Note: the PDK is modified. The flow below ran on ASAP7 with modified .lib files, in which the cells' delays, pin capacitances and power were randomly rescaled. The results are therefore not those of the original ASAP7. The other PDK files (.lef, .gds, wire RC) are unchanged.

--- config.mk ---
export PLATFORM = asap7
export DESIGN_NAME = twid_addr_gen
export DESIGN_NICKNAME = d
export VERILOG_FILES = /design/src/rtl/twid_addr_gen.sv
export SDC_FILE = /design/constraint.sdc
export NUM_CORES = 1
export LEC_CHECK = 0
export ABC_CLOCK_PERIOD_IN_PS = 621
export BUFFER_PORTS_ARGS = -buffer_cell BUFx2_ASAP7_75t_R
export CAP_MARGIN = 15
export CORE_MARGIN = 1
export CORE_UTILIZATION = 57
export CORNER = TC
export CTS_CLUSTER_DIAMETER = 15
export CTS_CLUSTER_SIZE = 28
export DETAILED_ROUTE_END_ITERATION = 16
export GPL_ROUTABILITY_DRIVEN = 0
export MAX_ROUTING_LAYER = M5
export PLACE_DENSITY = 0.78
export RECOVER_POWER = 25
export SLEW_MARGIN = 15
export SYNTH_ARGS = -nofsm -noshare
export SYNTH_HDL_FRONTEND = slang
export SYNTH_SLANG_ARGS = --single-unit
export TC_NLDM_LIB_FILES = /design/modified/asap7sc7p5t_AO_RVT_TT_nldm_211120.lib /design/modified/asap7sc7p5t_INVBUF_RVT_TT_nldm_220122.lib /design/modified/asap7sc7p5t_OA_RVT_TT_nldm_211120.lib /design/modified/asap7sc7p5t_SIMPLE_RVT_TT_nldm_211120.lib /design/modified/asap7sc7p5t_SEQ_RVT_TT_nldm_220123.lib
--- constraint.sdc ---
# times in ps, capacitances in fF
create_clock -name clk -period 621 [get_ports clk]
set_clock_uncertainty 10 [all_clocks]
set_input_delay 124.2 -clock clk [delete_from_list [all_inputs] [get_ports clk]]
set_output_delay 124.2 -clock clk [all_outputs]
set_load 10 [all_outputs]
--- src/rtl/twid_addr_gen.sv ---
// Twiddle-ROM address generator for one SDF FFT stage with a runtime FFT length.
// Define TWID_QUARTER_ROM_EN to fold addresses into a quarter-size ROM with a -j rotate flag.
module twid_addr_gen #(
    parameter int MAX_FFT_SIZE = 1024,
    parameter int NUM_STAGE    = 1,
    parameter int LATENCY      = 2,
    localparam int W  = $clog2(MAX_FFT_SIZE),
    localparam int CW = $clog2(W + 1),
`ifdef TWID_QUARTER_ROM_EN
    localparam int AW = W - 2
`else
    localparam int AW = W - 1
`endif
) (
    input  logic          clk,
    input  logic          rst_n,
    input  logic          s_valid,
    input  logic          s_sof,
    input  logic [CW-1:0] cfg_log2n,
    input  logic          cfg_inverse,
    output logic          m_valid,
    output logic [AW-1:0] m_addr,
    output logic          m_rot,
    output logic          m_conj,
    output logic          cfg_err
);
    localparam int PW = AW + 2;

    logic [W-2:0]  cnt_q, cnt_d, cnt_b, mask, rot_cnt, idx, fa;
    logic [CW-1:0] lr_q, lr_d, lr_b, m_len;
    logic          inv_q, inv_d, inv_b, err_q, err_d;
    logic          sof, legal;
    logic [AW-1:0] addr;
    logic          rot;
    logic [PW-1:0] beat_pay;

    // A sof beat uses its own configuration and cnt = 0 in the same cycle.
    always_comb begin
        sof   = s_valid && s_sof;
        legal = (cfg_log2n >= CW'(3)) && (cfg_log2n <= CW'(W));
        lr_b  = lr_q;
        inv_b = inv_q;
        cnt_b = cnt_q;
        if (sof) begin
            lr_b  = legal ? cfg_log2n : CW'(W);
            inv_b = cfg_inverse;
            cnt_b = '0;
        end
        m_len   = lr_b - CW'(1);
        mask    = ~({(W-1){1'b1}} << m_len);
        rot_cnt = ((cnt_b << 1) | (cnt_b >> (m_len - CW'(1)))) & mask;
        idx     = (NUM_STAGE > int'(m_len)) ? '0 : ((rot_cnt << (NUM_STAGE - 1)) & mask);
        fa      = idx << (CW'(W) - lr_b);

        cnt_d = cnt_q;
        lr_d  = lr_q;
        inv_d = inv_q;
        err_d = err_q;
        if (s_valid) begin
            cnt_d = (cnt_b == mask) ? '0 : cnt_b + (W-1)'(1);
            lr_d  = lr_b;
            inv_d = inv_b;
        end
        if (sof) err_d = !legal;
    end

`ifdef TWID_QUARTER_ROM_EN
    // Upper half of the half-table maps onto the quarter table times -j.
    assign rot  = fa[W-2];
    assign addr = fa[W-3:0];
`else
    assign rot  = 1'b0;
    assign addr = fa;
`endif
    assign beat_pay = {rot, inv_b, addr};

    always_ff @(posedge clk or negedge rst_n) begin
        if (!rst_n) begin
            cnt_q <= '0;
            lr_q  <= CW'(W);
            inv_q <= 1'b0;
            err_q <= 1'b0;
        end else begin
            cnt_q <= cnt_d;
            lr_q  <= lr_d;
            inv_q <= inv_d;
            err_q <= err_d;
        end
    end

    assign cfg_err = err_q;

    generate
        if (LATENCY == 0) begin : g_comb
            assign m_valid               = s_valid;
            assign {m_rot, m_conj, m_addr} = beat_pay;
        end else begin : g_pipe
            logic [LATENCY-1:0]         vld_pipe_q;
            logic [LATENCY-1:0][PW-1:0] pay_pipe_q;

            always_ff @(posedge clk or negedge rst_n) begin
                if (!rst_n) begin
                    vld_pipe_q <= '0;
                    pay_pipe_q <= '0;
                end else begin
                    vld_pipe_q[0] <= s_valid;
                    pay_pipe_q[0] <= beat_pay;
                    for (int i = 1; i < LATENCY; i++) begin
                        vld_pipe_q[i] <= vld_pipe_q[i-1];
                        pay_pipe_q[i] <= pay_pipe_q[i-1];
                    end
                end
            end

            assign m_valid               = vld_pipe_q[LATENCY-1];
            assign {m_rot, m_conj, m_addr} = pay_pipe_q[LATENCY-1];
        end
    endgenerate
endmodule

--- asap7_excerpts/config.mk ---
# Some lines of asap7/config.mk
# A value set with ?= is a default, which the design's own settings replace.
export DONT_USE_CELLS          = *x1p*_ASAP7* *xp*_ASAP7*
export DONT_USE_CELLS          += SDF* ICG*
export IO_PLACER_H             ?= M4
export IO_PLACER_V             ?= M5
export PLACE_DENSITY ?= 0.60
export MIN_ROUTING_LAYER       ?= M2
export MIN_CLK_ROUTING_LAYER   ?= M4
export MAX_ROUTING_LAYER       ?= M7
--- asap7_excerpts/tech.lef ---
# Some lines of asap7/lef/asap7_tech_1x_201209.lef
LAYER M2
  TYPE ROUTING ;
  DIRECTION HORIZONTAL ;
  WIDTH 0.018 ;
  PITCH 0.045 0.036 ;
END M2
LAYER M3
  TYPE ROUTING ;
  DIRECTION VERTICAL ;
  PITCH 0.036 ;
  WIDTH 0.018 ;
END M3
LAYER M4
  TYPE ROUTING ;
  DIRECTION HORIZONTAL ;
  PITCH 0.048 ;
  WIDTH 0.024 ;
END M4
LAYER M5
  TYPE ROUTING ;
  DIRECTION VERTICAL ;
  PITCH 0.048 ;
  WIDTH 0.024 ;
END M5
LAYER M6
  TYPE ROUTING ;
  DIRECTION HORIZONTAL ;
  PITCH 0.064 ;
  WIDTH 0.032 ;
END M6
LAYER M7
  TYPE ROUTING ;
  DIRECTION VERTICAL ;
  PITCH 0.064 ;
  WIDTH 0.032 ;
  TYPE ROUTING ;
  DIRECTION VERTICAL ;
END M7
# Some lines of asap7/lef/asap7sc7p5t_28_R_1x_220121a.lef
SITE asap7sc7p5t
  CLASS CORE ;
  SIZE 0.054 BY 0.270 ;
END asap7sc7p5t
--- asap7_excerpts/setRC.tcl ---
# Some lines of asap7/setRC.tcl
# Resistance in kohm and capacitance in fF, per um of wire. Final timing uses extracted values instead.
set_layer_rc -layer M2 -resistance 4.62311E-02 -capacitance 1.84542E-01
set_layer_rc -layer M3 -resistance 3.63251E-02 -capacitance 1.53955E-01
set_layer_rc -layer M4 -resistance 2.03083E-02 -capacitance 1.89434E-01
set_layer_rc -layer M5 -resistance 1.93005E-02 -capacitance 1.71593E-01
set_layer_rc -layer M6 -resistance 1.18619E-02 -capacitance 1.76146E-01
set_layer_rc -layer M7 -resistance 1.25311E-02 -capacitance 1.47030E-01
set_wire_rc -signal -resistance 3.23151E-02 -capacitance 1.73323E-01
set_wire_rc -clock -resistance 5.13971E-02 -capacitance 1.44549E-01
--- asap7_excerpts/modified/cells.lib ---
/* modified .lib (not the original values) */
/* An excerpt, not the whole library; the values are the modified ones that the flow read. Cells:
   for some kinds of gate, the type with the most instances after synthesis of the first run. Some
   cells of the worst setup path after synthesis of the first run are included. Delay tables are
   given for some arcs of that path, cut to the rows and columns near its slews and loads. Of an
   arc's conditions, only those that set its delay on the path are kept. The other tables are
   samples, cut to their first index points. Units and nominal conditions, the same in each file,
   are given once. Everything else is left out. */
/* /design/modified/asap7sc7p5t_AO_RVT_TT_nldm_211120.lib (modified) */
library (asap7sc7p5t_AO_RVT_TT_nldm_211120) {
  delay_model : table_lookup;
  capacitive_load_unit (1,ff);
  leakage_power_unit : "1pW";
  time_unit : "1ps";
  voltage_unit : "1V";
  nom_voltage : 0.7;
  lu_table_template (delay_template_7x7_x1) {
    variable_1 : input_net_transition;
    variable_2 : total_output_net_capacitance;
  }
  power_lut_template (power_template_7x7_x1) {
    variable_1 : input_transition_time;
    variable_2 : total_output_net_capacitance;
  }
  cell (AO21x1_ASAP7_75t_R) {
    area : 0.08748;
    leakage_power () {
      value : 112.84;
    }
    pin (Y) {
      direction : output;
      function : "(A1 * A2) + (B)";
      max_capacitance : 46.08;
      internal_power () {
        related_pin : "B";
        when : "(!A1 * !A2)";
        rise_power (power_template_7x7_x1) {
          index_1 ("5, 10");
          index_2 ("0.72, 1.44, 2.88");
          values ( \
            "0.135436, 0.140869, 0.145316", \
            "0.129862, 0.134988, 0.139599" \
          );
        }
      }
    }
    pin (A1) {
      direction : input;
      capacitance : 0.67279;
      rise_capacitance : 0.67279;
      fall_capacitance : 0.66245;
    }
    pin (A2) {
      direction : input;
      capacitance : 0.689724;
      rise_capacitance : 0.689724;
      fall_capacitance : 0.689228;
    }
    pin (B) {
      direction : input;
      capacitance : 0.690592;
      rise_capacitance : 0.683057;
      fall_capacitance : 0.690592;
    }
  }
  cell (AO222x2_ASAP7_75t_R) {
    area : 0.17496;
    pin (Y) {
      direction : output;
      function : "(A1 * A2) + (B1 * B2) + (C1 * C2)";
      max_capacitance : 92.16;
      timing () {
        related_pin : "C2";
        timing_sense : positive_unate;
        timing_type : combinational;
        when : "(A1 * !A2 * B1 * !B2 * C1)";
        cell_fall (delay_template_7x7_x1) {
          index_1 ("10, 20, 40");
          index_2 ("2.88, 5.76");
          values ( \
            "65.7704, 75.6823", \
            "69.5931, 79.4743", \
            "78.3643, 88.2361" \
          );
        }
      }
    }
    pin (A1) {
      direction : input;
      capacitance : 0.66303;
      rise_capacitance : 0.654323;
      fall_capacitance : 0.66303;
    }
    pin (A2) {
      direction : input;
      capacitance : 0.622746;
      rise_capacitance : 0.622739;
      fall_capacitance : 0.622746;
    }
    pin (B1) {
      direction : input;
      capacitance : 0.658722;
      rise_capacitance : 0.650693;
      fall_capacitance : 0.658722;
    }
    pin (B2) {
      direction : input;
      capacitance : 0.603846;
      rise_capacitance : 0.603846;
      fall_capacitance : 0.602321;
    }
    pin (C1) {
      direction : input;
      capacitance : 0.712864;
      rise_capacitance : 0.712864;
      fall_capacitance : 0.711775;
    }
    pin (C2) {
      direction : input;
      capacitance : 0.660402;
      rise_capacitance : 0.660402;
      fall_capacitance : 0.651701;
    }
  }
}
/* /design/modified/asap7sc7p5t_INVBUF_RVT_TT_nldm_220122.lib (modified) */
library (asap7sc7p5t_INVBUF_RVT_TT_nldm_211120) {
  lu_table_template (delay_template_7x7_x1) {
    variable_1 : input_net_transition;
    variable_2 : total_output_net_capacitance;
  }
  cell (BUFx2_ASAP7_75t_R) {
    area : 0.0729;
    leakage_power () {
      value : 70.9415;
    }
    pin (Y) {
      direction : output;
      function : "A";
      max_capacitance : 92.16;
    }
    pin (A) {
      direction : input;
      capacitance : 0.673192;
      rise_capacitance : 0.673192;
      fall_capacitance : 0.67313;
    }
  }
  cell (BUFx6f_ASAP7_75t_R) {
    area : 0.1458;
    pin (Y) {
      direction : output;
      function : "A";
      max_capacitance : 184.32;
      timing () {
        related_pin : "A";
        timing_sense : positive_unate;
        timing_type : combinational;
        cell_rise (delay_template_7x7_x1) {
          index_1 ("5, 10");
          index_2 ("2.88, 5.76, 11.52, 23.04");
          values ( \
            "19.83, 23.099, 28.8399, 39.5688", \
            "22.1669, 25.4291, 31.1783, 41.9062" \
          );
        }
      }
    }
    pin (A) {
      direction : input;
      capacitance : 1.51562;
      rise_capacitance : 1.51413;
      fall_capacitance : 1.51562;
    }
  }
  cell (INVx1_ASAP7_75t_R) {
    area : 0.04374;
    leakage_power () {
      value : 24.0446;
    }
    pin (Y) {
      direction : output;
      function : "!A";
      max_capacitance : 46.08;
    }
    pin (A) {
      direction : input;
      capacitance : 0.781109;
      rise_capacitance : 0.781109;
      fall_capacitance : 0.780755;
    }
  }
  cell (INVx5_ASAP7_75t_R) {
    area : 0.10206;
    pin (Y) {
      direction : output;
      function : "!A";
      max_capacitance : 184.32;
      timing () {
        related_pin : "A";
        timing_sense : negative_unate;
        timing_type : combinational;
        cell_fall (delay_template_7x7_x1) {
          index_1 ("10, 20, 40");
          index_2 ("5.76, 11.52");
          values ( \
            "7.59988, 10.7764", \
            "10, 13.7698", \
            "13.2671, 18.4519" \
          );
        }
      }
    }
    pin (A) {
      direction : input;
      capacitance : 3.66344;
      rise_capacitance : 3.66276;
      fall_capacitance : 3.66344;
    }
  }
}
/* /design/modified/asap7sc7p5t_OA_RVT_TT_nldm_211120.lib (modified) */
library (asap7sc7p5t_OA_RVT_TT_nldm_211120) {
  lu_table_template (delay_template_7x7_x1) {
    variable_1 : input_net_transition;
    variable_2 : total_output_net_capacitance;
  }
  cell (OA21x2_ASAP7_75t_R) {
    area : 0.10206;
    leakage_power () {
      value : 165.374;
    }
    pin (Y) {
      direction : output;
      function : "(A1 * B) + (A2 * B)";
      max_capacitance : 92.16;
    }
    pin (A1) {
      direction : input;
      capacitance : 0.599059;
      rise_capacitance : 0.590917;
      fall_capacitance : 0.599059;
    }
    pin (A2) {
      direction : input;
      capacitance : 0.631682;
      rise_capacitance : 0.630638;
      fall_capacitance : 0.631682;
    }
    pin (B) {
      direction : input;
      capacitance : 0.618466;
      rise_capacitance : 0.618466;
      fall_capacitance : 0.61032;
    }
  }
  cell (OA31x2_ASAP7_75t_R) {
    area : 0.2187;
    pin (Y) {
      direction : output;
      function : "(A1 * B1) + (A2 * B1) + (A3 * B1)";
      max_capacitance : 92.16;
      timing () {
        related_pin : "B1";
        timing_sense : positive_unate;
        timing_type : combinational;
        when : "(A1 * !A2 * !A3)";
        cell_rise (delay_template_7x7_x1) {
          index_1 ("10, 20, 40");
          index_2 ("2.88, 5.76");
          values ( \
            "27.2978, 32.8444", \
            "29.2416, 34.7802", \
            "33.0353, 38.555" \
          );
        }
      }
    }
    pin (A1) {
      direction : input;
      capacitance : 0.952296;
      rise_capacitance : 0.934808;
      fall_capacitance : 0.952296;
    }
    pin (A2) {
      direction : input;
      capacitance : 0.957222;
      rise_capacitance : 0.941486;
      fall_capacitance : 0.957222;
    }
    pin (A3) {
      direction : input;
      capacitance : 1.14873;
      rise_capacitance : 1.14873;
      fall_capacitance : 1.14714;
    }
    pin (B1) {
      direction : input;
      capacitance : 0.541944;
      rise_capacitance : 0.541944;
      fall_capacitance : 0.533573;
    }
  }
}
/* /design/modified/asap7sc7p5t_SIMPLE_RVT_TT_nldm_211120.lib (modified) */
library (asap7sc7p5t_SIMPLE_RVT_TT_nldm_211120) {
  lu_table_template (delay_template_7x7_x1) {
    variable_1 : input_net_transition;
    variable_2 : total_output_net_capacitance;
  }
  power_lut_template (power_template_7x7_x1) {
    variable_1 : input_transition_time;
    variable_2 : total_output_net_capacitance;
  }
  cell (AND2x2_ASAP7_75t_R) {
    area : 0.08748;
    leakage_power () {
      value : 133.31;
    }
    pin (Y) {
      direction : output;
      function : "(A * B)";
      max_capacitance : 92.16;
      timing () {
        related_pin : "A";
        timing_sense : positive_unate;
        timing_type : combinational;
        cell_rise (delay_template_7x7_x1) {
          index_1 ("5, 10");
          index_2 ("1.44, 2.88");
          values ( \
            "21.9762, 26.0286", \
            "23.3461, 27.3862" \
          );
        }
      }
      internal_power () {
        related_pin : "B";
        rise_power (power_template_7x7_x1) {
          index_1 ("5, 10");
          index_2 ("1.44, 2.88, 5.76");
          values ( \
            "0.250389, 0.261724, 0.273332", \
            "0.245552, 0.256764, 0.268637" \
          );
        }
      }
    }
    pin (A) {
      direction : input;
      capacitance : 0.608991;
      rise_capacitance : 0.608991;
      fall_capacitance : 0.59233;
    }
    pin (B) {
      direction : input;
      capacitance : 0.663166;
      rise_capacitance : 0.662791;
      fall_capacitance : 0.663166;
    }
  }
  cell (NAND2x1_ASAP7_75t_R) {
    area : 0.08748;
    leakage_power () {
      value : 54.7413;
    }
    pin (Y) {
      direction : output;
      function : "(!A) + (!B)";
      max_capacitance : 46.08;
      timing () {
        related_pin : "A";
        timing_sense : negative_unate;
        timing_type : combinational;
        cell_rise (delay_template_7x7_x1) {
          index_1 ("5, 10");
          index_2 ("0.72, 1.44, 2.88");
          values ( \
            "10.4809, 13.4747, 19.314", \
            "12.2134, 15.3055, 21.1254" \
          );
        }
      }
    }
    pin (A) {
      direction : input;
      capacitance : 1.19812;
      rise_capacitance : 1.19812;
      fall_capacitance : 1.1543;
    }
    pin (B) {
      direction : input;
      capacitance : 1.1983;
      rise_capacitance : 1.1965;
      fall_capacitance : 1.1983;
    }
  }
  cell (NOR2x1_ASAP7_75t_R) {
    area : 0.08748;
    leakage_power () {
      value : 45.1345;
    }
    pin (Y) {
      direction : output;
      function : "(!A * !B)";
      max_capacitance : 46.08;
      timing () {
        related_pin : "A";
        timing_sense : negative_unate;
        timing_type : combinational;
        cell_rise (delay_template_7x7_x1) {
          index_1 ("5, 10");
          index_2 ("0.72, 1.44");
          values ( \
            "10.3507, 13.4797", \
            "12.0276, 15.1813" \
          );
        }
      }
    }
    pin (A) {
      direction : input;
      capacitance : 1.0314;
      rise_capacitance : 0.992655;
      fall_capacitance : 1.0314;
    }
    pin (B) {
      direction : input;
      capacitance : 1.0477;
      rise_capacitance : 1.0477;
      fall_capacitance : 1.04515;
    }
  }
  cell (OR3x1_ASAP7_75t_R) {
    area : 0.08748;
    leakage_power () {
      value : 83.9685;
    }
    pin (Y) {
      direction : output;
      function : "(A) + (B) + (C)";
      max_capacitance : 46.08;
      timing () {
        related_pin : "A";
        timing_sense : positive_unate;
        timing_type : combinational;
        cell_rise (delay_template_7x7_x1) {
          index_1 ("5, 10, 20");
          index_2 ("0.72, 1.44");
          values ( \
            "10.2446, 12.601", \
            "11.5349, 13.8869", \
            "13.7487, 16.1063" \
          );
        }
      }
    }
    pin (A) {
      direction : input;
      capacitance : 0.579679;
      rise_capacitance : 0.579679;
      fall_capacitance : 0.577624;
    }
    pin (B) {
      direction : input;
      capacitance : 0.542001;
      rise_capacitance : 0.530908;
      fall_capacitance : 0.542001;
    }
    pin (C) {
      direction : input;
      capacitance : 0.542281;
      rise_capacitance : 0.530154;
      fall_capacitance : 0.542281;
    }
  }
  cell (TIEHIx1_ASAP7_75t_R) {
    area : 0.04374;
    leakage_power () {
      value : 0.438416;
    }
    pin (H) {
      direction : output;
      function : "1";
    }
  }
  cell (XNOR2x2_ASAP7_75t_R) {
    area : 0.16038;
    leakage_power () {
      value : 130.095;
    }
    pin (Y) {
      direction : output;
      function : "(A * B) + (!A * !B)";
      max_capacitance : 92.16;
      timing () {
        related_pin : "B";
        timing_sense : negative_unate;
        timing_type : combinational;
        when : "!A";
        cell_fall (delay_template_7x7_x1) {
          index_1 ("40, 80");
          index_2 ("1.44, 2.88");
          values ( \
            "39.2105, 42.5957", \
            "44.4457, 47.8065" \
          );
        }
      }
    }
    pin (A) {
      direction : input;
      capacitance : 1.04074;
      rise_capacitance : 1.03618;
      fall_capacitance : 1.04074;
    }
    pin (B) {
      direction : input;
      capacitance : 1.00617;
      rise_capacitance : 1.00617;
      fall_capacitance : 0.894274;
    }
  }
}
/* /design/modified/asap7sc7p5t_SEQ_RVT_TT_nldm_220123.lib (modified) */
library (asap7sc7p5t_SEQ_RVT_TT_nldm_220123) {
  lu_table_template (delay_template_7x7) {
    variable_1 : input_net_transition;
    variable_2 : total_output_net_capacitance;
  }
  power_lut_template (passive_power_template_7x1) {
    variable_1 : input_transition_time;
  }
  cell (DFFASRHQNx1_ASAP7_75t_R) {
    area : 0.37908;
    leakage_power () {
      value : 135.621;
    }
    pin (QN) {
      direction : output;
      function : "IQN";
      max_capacitance : 46.08;
      timing () {
        related_pin : "CLK";
        timing_sense : non_unate;
        timing_type : rising_edge;
        cell_rise (delay_template_7x7) {
          index_1 ("5, 10, 20");
          index_2 ("0.72, 1.44");
          values ( \
            "69.2361, 76.238", \
            "71.5644, 78.5641", \
            "76.0942, 83.1172" \
          );
        }
      }
    }
    pin (CLK) {
      direction : input;
      capacitance : 0.41198;
      rise_capacitance : 0.41198;
      fall_capacitance : 0.410375;
      internal_power () {
        when : "(!D * !RESETN * !SETN * !QN)";
        rise_power (passive_power_template_7x1) {
          index_1 ("5, 10");
          values ( \
            "0.280365, 0.277313" \
          );
        }
      }
    }
    pin (D) {
      direction : input;
      capacitance : 0.499894;
      rise_capacitance : 0.499894;
      fall_capacitance : 0.497292;
    }
    pin (RESETN) {
      direction : input;
      capacitance : 0.658413;
      rise_capacitance : 0.658413;
      fall_capacitance : 0.656218;
    }
    pin (SETN) {
      direction : input;
      capacitance : 0.960711;
      rise_capacitance : 0.958744;
      fall_capacitance : 0.960711;
    }
    ff (IQN,IQNN) {
      clear : "!SETN";
      clocked_on : "CLK";
      next_state : "!D";
      preset : "!RESETN";
    }
  }
}
Results with the modified .lib:
The excerpt's cells in the synthesized netlist of the first run
{ "synth_cell_usage": {"columns": ["cell_type", "count", "area_um2"], "rows": [
  ["INVx1", 41, 1.793],
  ["DFFASRHQNx1", 37, 14.026],
  ["AND2x2", 25, 2.187],
  ["AO21x1", 24, 2.100],
  ["BUFx2", 22, 1.604],
  ["OR3x1", 17, 1.487],
  ["NAND2x1", 14, 1.225],
  ["OA21x2", 13, 1.327],
  ["XNOR2x2", 12, 1.925],
  ["NOR2x1", 7, 0.612],
  ["BUFx6f", 3, 0.437],
  ["OA31x2", 2, 0.437],
  ["AO222x2", 1, 0.175],
  ["INVx5", 1, 0.102],
  ["TIEHIx1", 1, 0.044],
  ["other types (31)", 110, 13.676],
  ["total", 330, 43.157]
]} }

Cell delays on the worst setup path before layout of the first run
Ideal clock, no wire load.
{ "synth_launch": {"path_type": "input port to flip-flop", "input_arrival_ps": 124.2} }
{ "synth_arcs": {"columns": ["cell_type", "pins", "edge_in_out", "input_transition_ps", "load_fF", "cell_delay_ps"], "rows": [
  ["BUFx6f", "A->Y", "rise->rise", 0.0, 8.75, 23.7],
  ["AO21x1", "A2->Y", "rise->rise", 23.1, 1.74, 37.5],
  ["OA31x2", "B1->Y", "rise->rise", 28.0, 2.95, 30.9],
  ["BUFx12f", "A->Y", "rise->rise", 16.5, 12.10, 29.5],
  ["INVx5", "A->Y", "rise->fall", 19.6, 7.11, 10.8],
  ["AOI21x1", "B->Y", "fall->rise", 12.1, 4.79, 40.4],
  ["XNOR2x2", "B->Y", "rise->fall", 70.3, 1.60, 43.6],
  ["AO222x2", "C2->Y", "fall->fall", 12.4, 2.90, 66.7],
  ["AO21x1", "A2->Y", "fall->fall", 29.9, 2.23, 45.1],
  ["AO221x1", "B2->Y", "fall->fall", 28.7, 1.03, 50.6],
  ["OAI21x1", "A2->Y", "fall->rise", 20.5, 0.50, 10.9]
]} }
{ "synth_capture": {"arrival_ps": 514.1, "required_time_ps": 573.1, "setup_slack_ps": 59.0} }

Results with the modified .lib:
==> metrics list, run 1 <==
- Run status: complete, no violations
* Cell taking the most area after synthesis: DFFASRHQNx1_ASAP7_75t_R
* Maximum Capacitance Violations: 0
- # IOs: 22
- Number of clock sinks seen by CTS: 37
* Required time reported for the critical path endpoint: 663 ps
- The total count of max-transition violations in the final report was 0.
- Compared with the post-synthesis result, the final layout area differs by 9.763%.
- In the synthesized netlist the dominant register cell turns out to be DFFASRHQNx1_ASAP7_75t_R.
- Routed M4 length: 98 um
* Setup slack after placement: 9.465 ps
- The worst setup path is captured at a flip-flop.
* Maximum fanout along the worst path: 18
- The via count of the first global-routing pass came to 2924.
* Final setup fails: 0
* Post-synthesis async set-or-reset flop share: 100.0%
* Pin count of the biggest net entering global routing: 38
* Per-instance average area after synthesis: 0.1308 um2
* Largest cells by area after synthesis: DFFASRHQNx1_ASAP7_75t_R, AND2x2_ASAP7_75t_R, AO21x1_ASAP7_75t_R
- For this block, wires on M2 add up to 294 um.
- For the finished layout, the period the worst path requires is 531.6 ps.
* Number of buffers inserted for hold repair after clock tree synthesis: 0
- Fraction of layout instances using a drive strength above 1: 35.11%
- Number of cell rows: 31
- The synthesized design contains 37 register bits.
- Max IR drop VDD: 0.001476 V
- The number of endpoints with negative hold slack in the final report is 0.
- Remaining number of nets flagged by the antenna check after routing: 0
- In the finished design, the share of the clock period the worst path needs comes to 85.60%.
* Setup repair after global routing missed its margin: no
* Wire per inst: 1.961 um
- Clock-pin slew was measured on the worst setup and hold paths at 47 ps.
- Number of vias per cell: 7.326
- The min-delay analysis places its worst path in the category flip-flop to flip-flop.
- Startpoint kind of the worst setup timing path: flip-flop
- Actual slew at the worst max-slew pin: 212.9 ps
- Measured against its own limit, the worst slew margin works out to 33.47%.
* Fmax: 1.881 GHz
- No sink is reached through more buffers than the 2 on the longest clock path.
- Number of antenna cells inserted: 0
- In this run the static leakage power is 0.02385 uW.
* Global-route wire length before repair: 1386 um
* Data arrival time of the critical path: 573 ps
- Total length of routed M3 wires: 449 um
- I/O Buffers: 20
- Maximum level of the CTS H-tree: 2
- The critical path is of the flip-flop to flip-flop type.
* Number of vias after detailed routing: 3209
* Total of cells resized after clock tree synthesis: 0
- Count of buffers added by post-CTS timing repair for setup: 0
- Mapped Area: 43.16 um2
* Gate count after technology mapping: 330
* Leading post-synthesis cells by instance count: INVx1_ASAP7_75t_R, DFFASRHQNx1_ASAP7_75t_R, AND2x2_ASAP7_75t_R
- Detailed Routing Iterations Pass 1: 4
- For this run the aggregate overflow at the end of global routing stands at 0.
* TNS Setup: 0 ps
- The HPWL after detailed placement is 647.9 um.
* Effective utilization at floorplan: 59.68%
- Chip Height: 10.70 um
* Post-synth top area share: 32.50%
- Die Wd: 10.70 um
* Clock latency on the worst-skew pair: 77 ps
- In this run, distinct cell masters in the synthesized netlist total 46.
- The die covers 114.5 um2.
* Register area share after synthesis: 32.50%
- Detailed Route WL: 859 um
- Iteration-0 DRC count of the detailed router: 99
- In this run, CTS created clock tree buffers numbering 5.
- Pwr per Cell Area: 5564 mW/mm2
- Synthesis warning total: 1
- Global routing consumed, over all layers together, 12.52% of the routing resources.
- Clock tree from TritonCTS: done
* Floorplan Core Area: 72.32 um2
- Setup slack on the critical path of the routed design comes to 89.44 ps.
- At the end of the flow, the number of nets in the layout was 384.
- DR DRC count: 0
- Most frequently used cell type in the post-synthesis netlist: INVx1_ASAP7_75t_R
- Root buffer selected by CTS: BUFx2_ASAP7_75t_R
## flip-flops by register name, summed over array words and instances, names as in the netlist
| signal | count |
|---|---|
| m_conj | 1 |
| g_pipe.vld_pipe_q | 2 |
| cnt_q | 9 |
| lr_q | 4 |
| m_addr | 9 |
| cfg_err | 1 |
| inv_q | 1 |
| g_pipe.pay_pipe_q | 10 |
## worst max-delay path, stage by stage (launching register included)
cell                     delay, ps
DFFASRHQNx1_ASAP7_75t_R        115
AO21x1_ASAP7_75t_R              47
OA31x2_ASAP7_75t_R              44
INVx5_ASAP7_75t_R               21
AOI21x1_ASAP7_75t_R             41
XNOR2x2_ASAP7_75t_R             43
AO222x2_ASAP7_75t_R             69
AO21x1_ASAP7_75t_R              49
AO221x1_ASAP7_75t_R             53
OAI21x1_ASAP7_75t_R             11
## cell type report
class / count / area, um2
repair buffers: 30 / 2.449
well taps: 62 / 1.808
multi-input cells: 219 / 24.52
tie cells: 38 / 1.662
flip-flops and latches: 37 / 14.03
fillers: 411 / 24.95
inverters: 44 / 2.012
clock buffers: 8 / 0.8894
## cells in the final DEF, fill, tap and decap left out, drive strengths merged
cell,n
AO221,6
TIELO,1
AOI211,5
DFFASRHQN,37
OA211,12
NAND2,19
AO21,26
XOR2,2
AO22,11
AOI21,6
OAI21,8
AO32,6
AOI22,1
AO211,2
OA21,13
XNOR2,12
AND3,16
OAI22,2
AOI221,1
BUF,38
AND4,3
INV,44
OR3,17
AND2,25
OA31,2
NAND3,1
NOR3,1
AO222,1
AO31,1
NOR2,8
OR2,2
TIEHI,37
OR4,10
## power breakdown
| part | leakage, uW | switching (uW) | internal (uW) |
|---|---|---|---|
| Sequential | 0.00284 | 8.72 | 72.7 |
| Clock | 0.000568 | 23.7 | 22.3 |
| Combinational | 0.0204 | 78.5 | 57.7 |
| Total | 0.0238 | 111 | 153 |
## per-layer routing
| layer | track usage [%] | share of wire, % | vias up |
|---|---|---|---|
| M7 | - | 0 | - |
| M2 | 22.20 | 34 | 1762 |
| M1 | - | - | 1196 |
| M4 | 1.947 | 11 | 25 |
| M3 | 20.40 | 52 | 226 |
| M5 | 1.838 | 1.9 | 0 |
| M6 | - | 0 | 0 |
## per-stage QoR
step	std cells	total power, uW	hold slack, ps	util, %	area, um2
after floorplan	366	206.2	50.70	-	44.73
after global placement	430	217.8	50.92	64.27	46.48
after detailed placement	430	218.7	51.26	64.27	46.48
after CTS	438	263.0	42.19	65.50	47.37
after global routing	438	271.2	41.33	65.50	47.37
final	438	263.6	43.46	65.50	47.37
## kinds of logic (layout without fill, tap and decap cells)
kind of cell | after synthesis | in the layout | synth area share [%]
flip-flops | 37 | 37 | 32.50
XOR/XNOR | 14 | 14 | 5.203
AO/OA/AOI/OAI | 103 | 103 | 29.29
AND/OR/NAND/NOR | 102 | 102 | 22.33
other | 2 | 38 | 0.2027
buffers and inverters | 72 | 82 | 10.47
## worst paths after layout
check                                               start                             end  slack (ps)  depth (start not counted)
setup / recovery                      lr_q[2]$_DFFE_PN0P_  g_pipe.pay_pipe_q[7]$_DFF_PN0_          89                          9
hold / removal             g_pipe.pay_pipe_q[1]$_DFF_PN0_             m_addr[1]$_DFF_PN0_          43                          1
setup reg to reg                      lr_q[2]$_DFFE_PN0P_  g_pipe.pay_pipe_q[7]$_DFF_PN0_          89                          9
hold reg to reg            g_pipe.pay_pipe_q[1]$_DFF_PN0_             m_addr[1]$_DFF_PN0_          43                          1
max in group asynchronous                           rst_n             lr_q[3]$_DFFE_PN1P_         426                          1
min in group asynchronous                           rst_n            cnt_q[6]$_DFFE_PN0P_          53                          1
No activity file was read; power rests on OpenSTA's default activity.
==> run 2: changes to the inputs <==
--- a/config.mk
+++ b/config.mk
@@ -5,18 +5,19 @@
 export SDC_FILE = /design/constraint.sdc
 export NUM_CORES = 1
 export LEC_CHECK = 0
-export ABC_CLOCK_PERIOD_IN_PS = 621
+export ABC_CLOCK_PERIOD_IN_PS = 665
 export BUFFER_PORTS_ARGS = -buffer_cell BUFx2_ASAP7_75t_R
 export CAP_MARGIN = 15
+export CORE_ASPECT_RATIO = 1.25
 export CORE_MARGIN = 1
-export CORE_UTILIZATION = 57
+export CORE_UTILIZATION = 64
 export CORNER = TC
 export CTS_CLUSTER_DIAMETER = 15
 export CTS_CLUSTER_SIZE = 28
 export DETAILED_ROUTE_END_ITERATION = 16
 export GPL_ROUTABILITY_DRIVEN = 0
 export MAX_ROUTING_LAYER = M5
-export PLACE_DENSITY = 0.78
+export PLACE_DENSITY = 0.85
 export RECOVER_POWER = 25
 export SLEW_MARGIN = 15
 export SYNTH_ARGS = -nofsm -noshare
==> constraint.sdc (replaced) <==
# times in ps, capacitances in fF
create_clock -name clk -period 665 [get_ports clk]
set_clock_uncertainty 10 [all_clocks]
set_input_delay 133 -clock clk [delete_from_list [all_inputs] [get_ports clk]]
set_output_delay 133 -clock clk [all_outputs]
set_load 10 [all_outputs]
Results with the modified .lib:
==> run 2 against run 1 <==
  * Sequential power fell by 6.7%
  * Routed wire length shrank 1.6%
  * Flip-flop and latch count unchanged
  * Total power shrank 8.4%
==> metrics list, run 2 (same netlist as run 1, synthesis figures left out) <==
* Run status: complete, no violations
* Fmax: 1.780 GHz
- Pin count of the biggest net entering global routing: 38
- The highest metal layer carrying signal wires in the routed design is M5.
- The detailed router put a total of 259 um of wire on M2.
- After detailed routing, the number of remaining DRC violations is 0.
* Maximum level of the CTS H-tree: 2
- The startpoint identified for the worst register-to-register timing path is lr_q[2]$_DFFE_PN0P_.
- TritonCTS built the clock tree.
* Global-route wire length before repair: 1347 um
* Leakage power total: 0.02347 uW
- TNS Setup: 0 ps
- In the global route stage, overall resource usage came out at 13.12%.
- Count of nets after finishing: 381
- The clock net in this run drives a total of 37 sinks.
- Iteration-0 DRC count of the detailed router: 72
* Chip Height: 11.18 um
- Max IR drop VDD: 0.001252 V
- In the finished design, the share of the clock period the worst path needs comes to 84.48%.
- For this design the top-level I/O count stands at 22.
- Remaining global-route overflow: 0
- Number of buffers between clock root and the deepest sink: 2
* Via count of the first global-routing pass: 2894
- Maximum fanout along the worst path: 9
* Wire per inst: 1.925 um
- Setup violations remaining at the end of the flow were counted as 0.
- Worst max-slew margin expressed relative to the limit: 38.90%
- After detailed routing, the number of vias per cell comes to 7.248.
- Number of antenna cells inserted: 0
- After clock tree synthesis, the clock-pin slew on the worst setup and hold paths is 49 ps.
- The critical path starts at lr_q[2]$_DFFE_PN0P_.
- Effective utilization at floorplan: 66.44%
- Leading cell type in the layout, fill and taps excluded: INVx1_ASAP7_75t_R
- The count of nets left with antenna violations once routing finished came out at 0.
- Detailed routing placed a total of 473 um of wire on M3.
- Setup repair after global routing missed its margin: no
- Power spread over the standard cell area amounts to 5133 mW/mm2.
- Data arrival time of the critical path: 628 ps
- Summed over all nets, wire length on M4 after detailed routing comes to 85 um.
- Crit Path Category: flip-flop to flip-flop
* Root buffer selected by CTS: BUFx2_ASAP7_75t_R
- Maximum Capacitance Violations: 0
* CTS Buf Count: 5
- Detailed Route WL: 845 um
- Largest Register: g_pipe.pay_pipe_q
- Required time reported for the critical path endpoint: 731 ps
* Number of vias after detailed routing: 3182
* Die Wd: 9.344 um
- Number of flip-flops under the largest register name: 10
- The number of setup buffers added after CTS is 0.
- Total of cells resized after clock tree synthesis: 0
- Kind of capture point of the worst setup path: flip-flop
- Die ar.: 104.5 um2
- Placed Cells incl. Taps: 431
- The count of cells in the finished layout, fillers not included, comes to 439.
- The routed design could run at a clock period as short as 561.8 ps.
- The number of endpoints with negative hold slack in the final report was 0.
- The path class of the tightest hold or removal check is flip-flop to flip-flop.
* Actual slew at the worst max-slew pin: 195.5 ps
- Once detailed placement completed, the half-perimeter wirelength came to 649.1 um.
* Overall power of the completed layout: 241.4 uW
- In the layout the commonest cells are INVx1_ASAP7_75t_R, DFFASRHQNx1_ASAP7_75t_R, TIEHIx1_ASAP7_75t_R.
- Fraction of layout instances using a drive strength above 1: 34.58%
- The total count of max-transition violations in the final report is 0.
- Compared with the post-synthesis result, the final layout area differs by 8.986%.
- Number of buffers inserted for hold repair after clock tree synthesis: 0
- Clock latency on the worst-skew pair: 78 ps
- The initialized floorplan defines 33 standard-cell rows.
* Startpoint kind of the worst setup timing path: flip-flop
- In this run the most critical hold path is launched from g_pipe.pay_pipe_q[1]$_DFF_PN0_.
- Floorplan Core Area: 64.95 um2
- The first detailed-routing pass ran for 4 iterations.
- The count of buffers added on input and output ports is 20.
[run 2: worst paths after layout]
kind / endpoint / depth (start not counted) / slack (ps)
worst max-delay path: cnt_q[6]$_DFFE_PN0P_ / 9 / 103
worst min-delay path: m_addr[1]$_DFF_PN0_ / 1 / 42
worst max register to register: cnt_q[6]$_DFFE_PN0P_ / 9 / 103
worst min register to register: m_addr[1]$_DFF_PN0_ / 1 / 42
max in group asynchronous: lr_q[3]$_DFFE_PN1P_ / 1 / 477
min in group asynchronous: cnt_q[1]$_DFFE_PN0P_ / 1 / 66
[run 2: per-stage QoR]
stage	area, um2	hold slack, ps	utilization [%]	worst slack (ps)
global placement	46.28	50.88	71.25	49.86
global route	47.04	43.18	72.41	93.02
finish	47.04	42.17	72.41	103.2
CTS	47.04	41.97	72.41	112.0
detailed placement	46.28	51.01	71.25	45.50
floorplan	44.73	50.70	-	94.24
[run 2: final cells by class]
class,instances,area (um2)
sequential,37,14.03
fill,343,17.92
multi-input combinational,219,24.52
clock buffer,7,0.6853
inverter,44,2.012
timing repair buffer,27,2.129
tap,66,1.925
tie,38,1.662
clock inverter,1,0.07290
[run 2: power breakdown]
group	internal, uW	total (uW)	switching (uW)
sequential	67.9	76.0	8.12
clock	16.5	39.3	22.8
combinational	53.0	126	73.0
[run 2: worst max-delay path, cell delays in order, from the launching register on]
cell and delay [ps]:
DFFASRHQNx1_ASAP7_75t_R 119, AO21x1_ASAP7_75t_R 55, OA31x2_ASAP7_75t_R 34, BUFx3_ASAP7_75t_R 43, AOI21x1_ASAP7_75t_R 53, AO32x1_ASAP7_75t_R 60
AOI221x1_ASAP7_75t_R 28, AO221x1_ASAP7_75t_R 56, OR4x2_ASAP7_75t_R 49, AO22x2_ASAP7_75t_R 47
[run 2: per-layer routing]
| metal | vias up | GRT usage, % |
|---|---|---|
| M1 | 1190 | - |
| M2 | 1730 | 20.01 |
| M3 | 229 | 23.78 |
| M4 | 33 | 1.876 |
| M5 | 0 | 2.537 |
| M6 | 0 | - |
| M7 | - | - |
